File: config.mk
export PLATFORM = ihp-sg13g2
export DESIGN_NAME = tap_tms_sequencer
export DESIGN_NICKNAME = d
export VERILOG_FILES = /design/src/rtl/tap_pkg.sv /design/src/rtl/tap_step_div.sv /design/src/rtl/tap_tms_sequencer.sv
export SDC_FILE = /design/constraint.sdc
export NUM_CORES = 1
export LEC_CHECK = 0
export BUFFER_PORTS_ARGS = -buffer_cell sg13g2_buf_2
export CELL_PAD_IN_SITES_DETAIL_PLACEMENT = 0
export CELL_PAD_IN_SITES_GLOBAL_PLACEMENT = 2
export CORE_ASPECT_RATIO = 0.75
export CORE_MARGIN = 35
export CORE_UTILIZATION = 25
export CTS_CLUSTER_DIAMETER = 150
export CTS_CLUSTER_SIZE = 7
export DETAILED_ROUTE_END_ITERATION = 12
export GPL_TIMING_DRIVEN = 0
export MAX_ROUTING_LAYER = Metal4
export PLACE_DENSITY = 0.59
export SKIP_LAST_GASP = 1
export SYNTH_ARGS = -nofsm -noshare
export SYNTH_HDL_FRONTEND = slang
export SYNTH_SLANG_ARGS = --single-unit
File: constraint.sdc
create_clock -name GCLK_Pad -period 2.5 [get_ports GCLK_Pad]
set_input_delay 0.5 -clock GCLK_Pad [delete_from_list [all_inputs] [get_ports GCLK_Pad]]
set_output_delay 0.5 -clock GCLK_Pad [all_outputs]
set_load 0.02 [all_outputs]
File: src/rtl/tap_pkg.sv
// TAP state encodings and routing helpers shared by the TMS sequencer
// and the TAP_route benches.
package tap_pkg;

    typedef enum logic [3:0] {
        TAP_EX2DR   = 4'h0,
        TAP_EX1DR   = 4'h1,
        TAP_SHDR    = 4'h2,
        TAP_PAUSEDR = 4'h3,
        TAP_SELIR   = 4'h4,
        TAP_UPDDR   = 4'h5,
        TAP_CAPDR   = 4'h6,
        TAP_SELDR   = 4'h7,
        TAP_EX2IR   = 4'h8,
        TAP_EX1IR   = 4'h9,
        TAP_SHIR    = 4'hA,
        TAP_PAUSEIR = 4'hB,
        TAP_RTI     = 4'hC,
        TAP_UPDIR   = 4'hD,
        TAP_CAPIR   = 4'hE,
        TAP_TLR     = 4'hF
    } tap_state_e;

    typedef enum logic [2:0] {
        SEQ_IDLE,
        SEQ_SYNC,
        SEQ_WALK,
        SEQ_HOLD,
        SEQ_DONE
    } seq_state_e;

    localparam logic [2:0] SYNC_STEPS = 3'd5;

    function automatic logic [3:0] tap_next(input logic [3:0] s,
                                            input logic tms);
        logic [3:0] n;
        case (s)
            TAP_TLR:     n = tms ? TAP_TLR   : TAP_RTI;
            TAP_RTI:     n = tms ? TAP_SELDR : TAP_RTI;
            TAP_SELDR:   n = tms ? TAP_SELIR : TAP_CAPDR;
            TAP_CAPDR:   n = tms ? TAP_EX1DR : TAP_SHDR;
            TAP_SHDR:    n = tms ? TAP_EX1DR : TAP_SHDR;
            TAP_EX1DR:   n = tms ? TAP_UPDDR : TAP_PAUSEDR;
            TAP_PAUSEDR: n = tms ? TAP_EX2DR : TAP_PAUSEDR;
            TAP_EX2DR:   n = tms ? TAP_UPDDR : TAP_SHDR;
            TAP_UPDDR:   n = tms ? TAP_SELDR : TAP_RTI;
            TAP_SELIR:   n = tms ? TAP_TLR   : TAP_CAPIR;
            TAP_CAPIR:   n = tms ? TAP_EX1IR : TAP_SHIR;
            TAP_SHIR:    n = tms ? TAP_EX1IR : TAP_SHIR;
            TAP_EX1IR:   n = tms ? TAP_UPDIR : TAP_PAUSEIR;
            TAP_PAUSEIR: n = tms ? TAP_EX2IR : TAP_PAUSEIR;
            TAP_EX2IR:   n = tms ? TAP_UPDIR : TAP_SHIR;
            TAP_UPDIR:   n = tms ? TAP_SELDR : TAP_RTI;
            default:     n = TAP_TLR;
        endcase
        return n;
    endfunction

    // Breadth-first step count; unrolls to a constant 16x16 table.
    function automatic logic [2:0] tap_dist(input logic [3:0] cur,
                                            input logic [3:0] tgt);
        logic [15:0] reach;
        logic [15:0] nxt;
        logic [2:0]  d;
        reach = 16'h0001 << cur;
        d = 3'd7;
        for (int k = 0; k < 7; k++) begin
            if (reach[tgt] && d == 3'd7) d = 3'(k);
            nxt = '0;
            for (int i = 0; i < 16; i++) begin
                if (reach[i]) begin
                    nxt[tap_next(4'(i), 1'b0)] = 1'b1;
                    nxt[tap_next(4'(i), 1'b1)] = 1'b1;
                end
            end
            reach = nxt;
        end
        return d;
    endfunction

    // Ties resolve to TMS=0.
    function automatic logic tap_route_tms(input logic [3:0] cur,
                                           input logic [3:0] tgt);
        return tap_dist(tap_next(cur, 1'b0), tgt) >
               tap_dist(tap_next(cur, 1'b1), tgt);
    endfunction

    function automatic logic tap_is_stable(input logic [3:0] s);
        return s inside {TAP_TLR, TAP_RTI, TAP_SHDR, TAP_PAUSEDR,
                         TAP_SHIR, TAP_PAUSEIR};
    endfunction

    function automatic logic tap_hold_tms(input logic [3:0] s);
        return s == TAP_TLR;
    endfunction

endpackage

File: src/rtl/tap_step_div.sv
// TAP step divider: one tick every TCK_DIV enabled cycles, restarted by
// clr in the same cycle, plus the registered tck_en strobe.
module tap_step_div #(
    parameter int TCK_DIV = 4
) (
    input  logic clk,
    input  logic rst,
    input  logic clr,
    input  logic en,
    output logic tick,
    output logic tck_en
);
    localparam int CW = (TCK_DIV > 1) ? $clog2(TCK_DIV) : 1;
    localparam logic [CW-1:0] LAST = CW'(TCK_DIV - 1);

    logic [CW-1:0] cnt_q;
    logic [CW-1:0] cnt_eff;

    always_comb begin
        cnt_eff = clr ? '0 : cnt_q;
        tick    = en && (cnt_eff == LAST);
    end

    always_ff @(posedge clk) begin
        if (rst) begin
            cnt_q  <= '0;
            tck_en <= 1'b0;
        end else begin
            tck_en <= tick;
            if (tick)
                cnt_q <= '0;
            else if (en)
                cnt_q <= cnt_eff + CW'(1);
            else
                cnt_q <= cnt_eff;
        end
    end

endmodule

File: src/rtl/tap_tms_sequencer.sv
// Command-driven TMS generator: mirrors the TAP state and walks it to a
// target along the shortest path, with optional sync and hold phases.
module tap_tms_sequencer
    import tap_pkg::*;
#(
    parameter int TCK_DIV = 4,
    parameter int CNT_W   = 8
) (
    input  logic             GCLK_Pad,
    input  logic             TRST_Pad,
    input  logic             cmd_valid,
    output logic             cmd_ready,
    input  logic [3:0]       cmd_target,
    input  logic [CNT_W-1:0] cmd_hold,
    input  logic             cmd_sync,
    output logic             tms_out,
    output logic             tck_en,
    output logic [3:0]       tap_state,
    output logic             busy,
    output logic             done,
    output logic             err
);
    seq_state_e state_q, state_n;
    seq_state_e p0, p1, p2, p3;

    logic [3:0]       mirror_q, mir_p;
    logic [3:0]       target_q, tgt_e;
    logic [CNT_W-1:0] hold_q, hold_e;
    logic [2:0]       sync_q, sync_e;
    logic             force_q, tms_q, err_q;
    logic             accept, need, tick, tck_en_w, step_tms;

    assign cmd_ready = (state_q == SEQ_IDLE) && !TRST_Pad;
    assign accept    = cmd_valid && cmd_ready;

    tap_step_div #(.TCK_DIV(TCK_DIV)) u_div (
        .clk   (GCLK_Pad),
        .rst   (TRST_Pad),
        .clr   (accept),
        .en    (need),
        .tick  (tick),
        .tck_en(tck_en_w)
    );

    // Decisions look at the mirror as it will be after a pending step,
    // so back-to-back steps work at TCK_DIV=1.
    always_comb begin
        mir_p = mirror_q;
        if (tck_en_w)
            mir_p = force_q ? TAP_TLR : tap_next(mirror_q, tms_q);
        p0     = state_q;
        tgt_e  = target_q;
        hold_e = hold_q;
        sync_e = sync_q;
        if (accept) begin
            p0     = cmd_sync ? SEQ_SYNC : SEQ_WALK;
            tgt_e  = cmd_target;
            hold_e = tap_is_stable(cmd_target) ? cmd_hold : '0;
            sync_e = SYNC_STEPS;
        end
        p1 = (p0 == SEQ_SYNC && sync_e == 3'd0) ? SEQ_WALK : p0;
        p2 = p1;
        if (p1 == SEQ_WALK && mir_p == tgt_e)
            p2 = (hold_e != '0) ? SEQ_HOLD : SEQ_DONE;
        p3 = (p2 == SEQ_HOLD && hold_e == '0) ? SEQ_DONE : p2;
        need = p3 inside {SEQ_SYNC, SEQ_WALK, SEQ_HOLD};
        step_tms = 1'b0;
        case (p3)
            SEQ_SYNC: step_tms = 1'b1;
            SEQ_WALK: step_tms = tap_route_tms(mir_p, tgt_e);
            SEQ_HOLD: step_tms = tap_hold_tms(tgt_e);
            default:  step_tms = 1'b0;
        endcase
        // A zero-length command still spends one cycle in WALK.
        if (state_q == SEQ_DONE)
            state_n = SEQ_IDLE;
        else if (accept && p3 == SEQ_DONE)
            state_n = SEQ_WALK;
        else
            state_n = p3;
    end

    always_ff @(posedge GCLK_Pad) begin
        if (TRST_Pad) begin
            state_q  <= SEQ_IDLE;
            mirror_q <= TAP_TLR;
            target_q <= TAP_TLR;
            hold_q   <= '0;
            sync_q   <= '0;
            force_q  <= 1'b0;
            tms_q    <= 1'b0;
            err_q    <= 1'b0;
        end else begin
            state_q  <= state_n;
            mirror_q <= mir_p;
            target_q <= tgt_e;
            hold_q   <= (tick && p3 == SEQ_HOLD) ? hold_e - CNT_W'(1)
                                                 : hold_e;
            sync_q   <= (tick && p3 == SEQ_SYNC) ? sync_e - 3'd1 : sync_e;
            force_q  <= tick && p3 == SEQ_SYNC && sync_e == 3'd1;
            if (tick)
                tms_q <= step_tms;
            err_q    <= accept && !tap_is_stable(cmd_target)
                        && cmd_hold != '0;
        end
    end

    assign tms_out   = tms_q;
    assign tck_en    = tck_en_w;
    assign tap_state = mirror_q;
    assign busy      = state_q != SEQ_IDLE;
    assign done      = state_q == SEQ_DONE;
    assign err       = err_q;

endmodule
Yosys cells after proc, flatten, opt, wreduce, memory -nomap -nowiden
Memories as Yosys holds them, arrays and structs flattened.
Cells that the tools add are included.
{ "op_classes": {"n_reduce_logical": 41, "shift": 2, "n_addsub": 3, "order_cmp": 2, "n_eq_ne": 45, "mux": 497} }
{ "ops": {"columns": ["op", "n"], "rows": [
  ["$mux 1", 327],
  ["$mux 2", 106],
  ["$mux 3", 39],
  ["$bmux 1 s4", 14],
  ["$eq 4x4->1 const B", 13],
  ["$pmux 4 s12", 1],
  ["$eq 3x3->1 const B", 14],
  ["$shl 1x4->16 const A", 2],
  ["$logic_and 1x1->1", 24],
  ["$mux 4", 6],
  ["$mux 8", 3],
  ["$eq 4x2->1 const B", 4],
  ["$eq 4x3->1 const B", 4],
  ["$reduce_bool 8->1", 2],
  ["$eq 3x2->1 const B", 4],
  ["$eq 3x1->1 const B", 3],
  ["$logic_not 8->1", 1],
  ["$reduce_or 2->1", 4],
  ["$sub 8x1->8 const B", 1],
  ["$logic_not 3->1", 2],
  ["$reduce_bool 3->1", 2],
  ["$reduce_bool 6->1", 1],
  ["$reduce_or 3->1", 2],
  ["$lt 4x5->1 const B", 1],
  ["9 further kinds", 10]
]} }
{ "totals": {"regBits": 28, "rom_bits": 128, "memories": 2, "in_bits": 16, "out_inout_bits": 10} }
{ "memory_table": {"columns": ["name", "depth", "word_bits", "rd", "rd_ports_with_merged_regs", "write_ports", "line", "text"], "rows": [
  ["(name not given)", 16, 4, 1, 0, 0, "tap_pkg.sv:37", "case (s)"],
  ["(name not given)", 16, 4, 1, 0, 0, "tap_pkg.sv:37", null]
]} }

Logic depth before layout (Yosys ltp)
{ "depth": {"depth_word": 48, "depth_mapped": 15} }

Cells and area by module
From an unflattened synthesis, not the netlist that was laid out.
{ "unflattened": {"cells_unflattened": 517, "area_unflattened_um2": 6053.8} }
{ "modules_own_cells": {"columns": ["mod", "instances", "cells_per_inst", "area_each_um2"], "rows": [
  ["tap_tms_sequencer", 1, 505, 5812.5],
  ["tap_step_div", 1, 12, 241.3]
]} }

Worst setup path after synthesis
OpenSTA, ideal clock, no wires.
{ "synth_path": {"path_type": "input port to flip-flop", "from": "input TRST_Pad", "to": "register tms_q (netlist: tms_out)", "n_path_buf": 3, "setup_time_ns": 0.131, "slack_ns": 0.117, "cell_stages": 14, "arrival_ns": 2.251, "path_cell_list": "buf_4 nor4_2 nand2_2 buf_8 mux2_1 buf_1 nand4_1 o21ai_1 a221oi_1 or4_1 a22oi_1 a221oi_1 o21ai_1 nand4_1"} }
{ "synth_via": {"elab_chain_cells": 34, "word_cells_on_any_way": 111, "cone_classes": "1 x order compare; 21 x eq/ne; 66 x mux; 23 x reduce/logical"} }
{ "synth_lines": {"columns": ["item", "line", "text"], "rows": [
  ["start: declaration", "tap_tms_sequencer.sv:10", "input logic TRST_Pad,"],
  ["$logic_not 1->1 *", "tap_tms_sequencer.sv:33", "assign cmd_ready = (state_q == SEQ_IDLE) && !TRST_Pad;"],
  ["$logic_and 1x1->1 *", "tap_tms_sequencer.sv:33", null],
  ["via cmd_ready", "tap_tms_sequencer.sv:12", "output logic cmd_ready,"],
  ["$logic_and 1x1->1 *", "tap_tms_sequencer.sv:34", "assign accept = cmd_valid && cmd_ready;"],
  ["$mux 4", "tap_tms_sequencer.sv:55", "if (accept) begin"],
  ["$bmux 1 s4", "tap_pkg.sv:68", "if (reach[tgt] && d == 3'd7) d = 3'(k);"],
  ["$mux 1 (implied by the code)", "tap_pkg.sv:68", null],
  ["$mux 3", "tap_pkg.sv:68", null],
  ["[19 not listed]", null, null],
  ["$mux 3", "tap_pkg.sv:68", null],
  ["$mux 3", "tap_tms_sequencer.sv:68", "case (p3)"],
  ["$eq 3x3->1", "tap_pkg.sv:68", null],
  ["$logic_and 1x1->1", "tap_pkg.sv:68", null],
  ["$mux 3", "tap_pkg.sv:68", null],
  ["$mux 3", "tap_tms_sequencer.sv:68", null],
  ["$gt 3x3->1", "tap_pkg.sv:84", "return tap_dist(tap_next(cur, 1'b0), tgt) >"],
  ["$pmux 1 s3", "tap_tms_sequencer.sv:68", null],
  ["end signal: assignment", "tap_tms_sequencer.sv:102", "tms_q <= step_tms;"],
  ["end: declaration", "tap_tms_sequencer.sv:30", "logic force_q, tms_q, err_q;"]
]} }
Mark *: on every way through the listed nets, which the timed path passes. The rest lies on a longest branch. The select of a mux whose other input is x is not followed.
A chain may end at the register's enable or synchronous reset.

Final worst setup path
{ "layout_path": {"from": "input TRST_Pad", "to": "register tms_q (netlist: tms_out)"} }
{ "layout_via": {"elab_chain_cells": 34, "word_cells_on_any_way": 111, "cone_classes": "1 x order compare; 21 x eq/ne; 66 x mux; 23 x reduce/logical"} }
{ "layout_lines": {"columns": ["item", "line"], "rows": [
  ["$logic_not 1->1", "tap_tms_sequencer.sv:33"],
  ["$logic_and 1x1->1", "tap_tms_sequencer.sv:33"],
  ["$logic_and 1x1->1", "tap_tms_sequencer.sv:34"],
  ["$mux 4", "tap_tms_sequencer.sv:55"],
  ["$bmux 1 s4", "tap_pkg.sv:68"],
  ["$mux 1 (implied by the code)", "tap_pkg.sv:68"],
  ["$mux 3", "tap_pkg.sv:68"],
  ["$mux 3", "tap_tms_sequencer.sv:68"],
  ["[18 not listed]", null],
  ["$mux 3", "tap_pkg.sv:68"],
  ["$mux 3", "tap_tms_sequencer.sv:68"],
  ["$eq 3x3->1", "tap_pkg.sv:68"],
  ["$logic_and 1x1->1", "tap_pkg.sv:68"],
  ["$mux 3", "tap_pkg.sv:68"],
  ["$mux 3", "tap_tms_sequencer.sv:68"],
  ["$gt 3x3->1", "tap_pkg.sv:84"],
  ["$pmux 1 s3", "tap_tms_sequencer.sv:68"]
]} }
Parallel ways exist; a longest one is shown, timed or not. The select of a mux whose other input is x is not followed.

==> results.md <==
- Dominant cell type by area after synthesis: dfrbpq_1
- Endpoints failing hold: 0
- Slowest CP cell: a221oi_1
- Clock tree root buffer cell: buf_8
- DRT Pass-1 Iters: 4
- Gpl congestion: 0.585
- Layout cell share with drive strength beyond 1: 18.4%
- Max-slew violations: 0
- Post-synth top area share: 23.9%
- Final Non-Filler Cells: 583
- Hold_sp: hold_q[7]
- GR Util Metal3: 9.00%
- Hold Crit Depth: 2
- Sequential area share after synthesis: 23.9%
- Antenna violations before repair: 0
- Placed Cells: 555
- Sequential cell area: 0.00137 mm²
- Clock Sinks: 28
- Crit Path Class: primary input to register
- Vias in the first global route: 3874
- YS warnings: 1
- Int Pwr: 1140 µW
- Hold Crit Class: register to register
- Yosys reg bits: 28
- Max incr delay on CP: 0.24 ns
- Mapped Avg Cell Area: 12.2 µm²
- Hold WS: 0.321 ns
- Height of the die: 201 µm
- CTS Buffer Depth: 2
- FF-to-FF path depth: 17
- Reg2reg end: tms_out
- Maximum net fanout on the critical path: 8
- Fin crit share: 94.2%
- Area Growth Syn to Fin: 21.1%
- Port bufs: 24
- Setup crit end kind: register
- Endpoints failing setup: 0
- DRC Markers: 0
- Worst path bufs/invs: 4
- Critical Path AT: 2.36 ns
- Largest net degree at the start of global routing: 9
- DPL Wire Length: 14.3 mm
- Psw: 575 µW
- Metal4 Track Usage GR: 0%
- Die W: 245 µm
- Initial cell density of the core: 26.4%
- CTS tree: built
- Core Area: 0.0218 mm²
- Headroom to the max-slew limit: 82.4%
- # IOs: 26
- Synth top area cells: dfrbpq_1 24%, nor2_1 7.2%, o21ai_1 6.8%
- Synth Flop Type: dfrbpq_1
- Tapcell count: 0
- # fillers: 1529
- Drt first-iter violations: 206
- Vias: 3681
- Layout Nets: 601
- Gr ovfl total: 0
- WP data required: 2.50 ns
- Slew @ Worst Pin: 0.440 ns
- CTS Buf Count: 5
- CP delay by family, top: simple AND/OR/NAND/NOR gates
- Clock Power Share: 15.2%
- Type of origin of the critical path: primary input
- # rows: 33
- First-pass GRT wire length: 27.2 mm
- Status: finished, final reports clean
- Diodes inserted: 0
- Clk slew on worst S/H paths: 0.03 ns
- GRT Total Usage: 6.55%
- F_max: 425 MHz
- Drt wl/cell: 30.3 µm
- Part of the power in registers: 39.2%
- Worst Clk Skew: 0.00565 ns
- # H-tree levels: 2
- Mapped Area: 0.00575 mm²
- Critical-path cell list: buf_4, buf_4, nor4_2, nand2_2, buf_1, mux2_2, buf_8, xnor2_1, nand4_1, o21ai_1, a221oi_1, nor2b_2, a221oi_1, o21ai_1, nand4_1
- Post-DRT Antenna Nets: 0
- Yosys cell types: 37
- Worst-Skew Late Latency: 0.15 ns
- Reg2reg setup slack: 0.15 ns
- Die area: 0.0493 mm²
- Routed wire length: 17.6 mm
- Max IR drop VDD: 3.50 mV
- Mapped Cells: 471
- Max-fanout violation count: 0
- Comb pwr share: 45.6%
- Power density over cell area: 247 mW/mm²
- Final Util: 31.9%
- Worst hold endpoint: hold_q[7]
- P_leak: 0.947 µW
- Setup tns final: 0 ns
- MaxCap Viol Count: 0
- Via density: 6.31
- Switch share: 33.5%
- Worst r2r src: tap_state[0]
- Grt Metal2 use: 9.90%
- Tmin final: 2.35 ns
- Global route hottest layer: Metal2
- Multi-input gate area: 0.00397 mm²
## cells by family (layout without fill, tap and decap cells)
kind of cell,count (synthesis),in the layout,synth area share (%)
compound gates,126,126,23.6
mux,10,10,3.16
xor+xnor,20,20,5.05
simple gates,231,231,35.8
other cells,1,28,0.126
buf+inv,55,140,8.37
flops,28,28,23.9
## per-stage QoR
step,worst slack [ns],instance area [µm²],total power (µW)
6_report,0.146,6960,1720
2_1_floorplan,0.117,5940,1150
3_3_place_gp,-0.356,6160,1350
3_5_place_dp,-0.796,6400,1370
4_1_cts,-0.0114,6740,1690
5_1_grt,-0.00117,6960,1810
## power by group through the flow
stage	sequential, µW	clock, µW	combinational, µW
2_1_floorplan	673	0	476
3_3_place_gp	679	0	673
3_5_place_dp	679	0	687
4_1_cts	673	271	741
5_1_grt	677	285	851
6_report	673	260	783
## repair_timing
item	4_1_cts	5_1_grt
setup buffers	16	12
pin swaps	15	14
resized for setup	31	38
endpoints found under the hold margin	0	0
hold buffers	0	0
endpoints found under the setup margin	14	10
## state kept, by name, indices dropped and copies added, names as in the netlist
| name | flops |
|---|---|
| err | 1 |
| force_q | 1 |
| hold_q | 8 |
| state_q | 3 |
| sync_q | 3 |
| tap_state | 4 |
| target_q | 4 |
| tms_out | 1 |
| u_div.cnt_q | 2 |
| u_div.tck_en | 1 |
## per-layer routing
metal / wire length (µm) / up-vias
Metal5: 0 / -
Metal4: 277 / 0
Metal3: 9180 / 64
Metal2: 8180 / 1728
Metal1: - / 1889
## worst reg2reg max path, stage delays in order (launching register included)
cell and delay, ns:
dfrbpq_1 0.19, buf_2 0.09, buf_2 0.12, nor2b_1 0.09, a21o_1 0.10, a221oi_1 0.15, buf_4 0.16, a221oi_1 0.07
buf_2 0.12, buf_1 0.10, buf_4 0.11, nand3_1 0.06, o21ai_1 0.06, a221oi_1 0.24, nor2b_2 0.17, a221oi_1 0.09
o21ai_1 0.14, nand4_1 0.14
## synth_stat cells, drive strengths merged, types with 17 or more instances
master,count
nor2b,20
nor3,18
a221oi,20
xnor2,17
buf,44
nor2,59
nand3,19
a21oi,31
o21ai,43
nand2,33
a22oi,18
nand2b,23
dfrbpq,28
## cells in the final DEF (no fill, tap or decap), types with 18 or more instances in the layout
master    instances
nand2b_1         21
a22oi_1          18
dfrbpq_1         28
nor2_1           56
nand2_1          30
tiehi            28
o21ai_1          43
buf_2            49
a221oi_1         20
nor2b_1          18
a21oi_1          21
buf_1            52
nand3_1          19
## cell type report
type | instances | area share, %
multi-input cells | 387 | 57.0
flip-flops and latches | 28 | 19.7
repair buffers | 85 | 12.0
plain buffers | 39 | 5.79
tie cells | 28 | 2.92
clock buffers | 5 | 1.69
inverters | 11 | 0.860
## worst max path at each step
| stage | from | endpoint | slack [ns] | depth (start not counted) |
|---|---|---|---|---|
| 2_1_floorplan | TRST_Pad | tms_out | 0.12 | 14 |
| 3_3_place_gp | TRST_Pad | tms_out | -0.36 | 14 |
| 3_5_place_dp | TRST_Pad | tms_out | -0.80 | 17 |
| 4_1_cts | TRST_Pad | tms_out | -0.01 | 16 |
| 5_1_grt | tap_state[0] | tms_out | -0.001 | 14 |
| 6_report | TRST_Pad | tms_out | 0.15 | 15 |
Power figures use the tool's default switching activity.
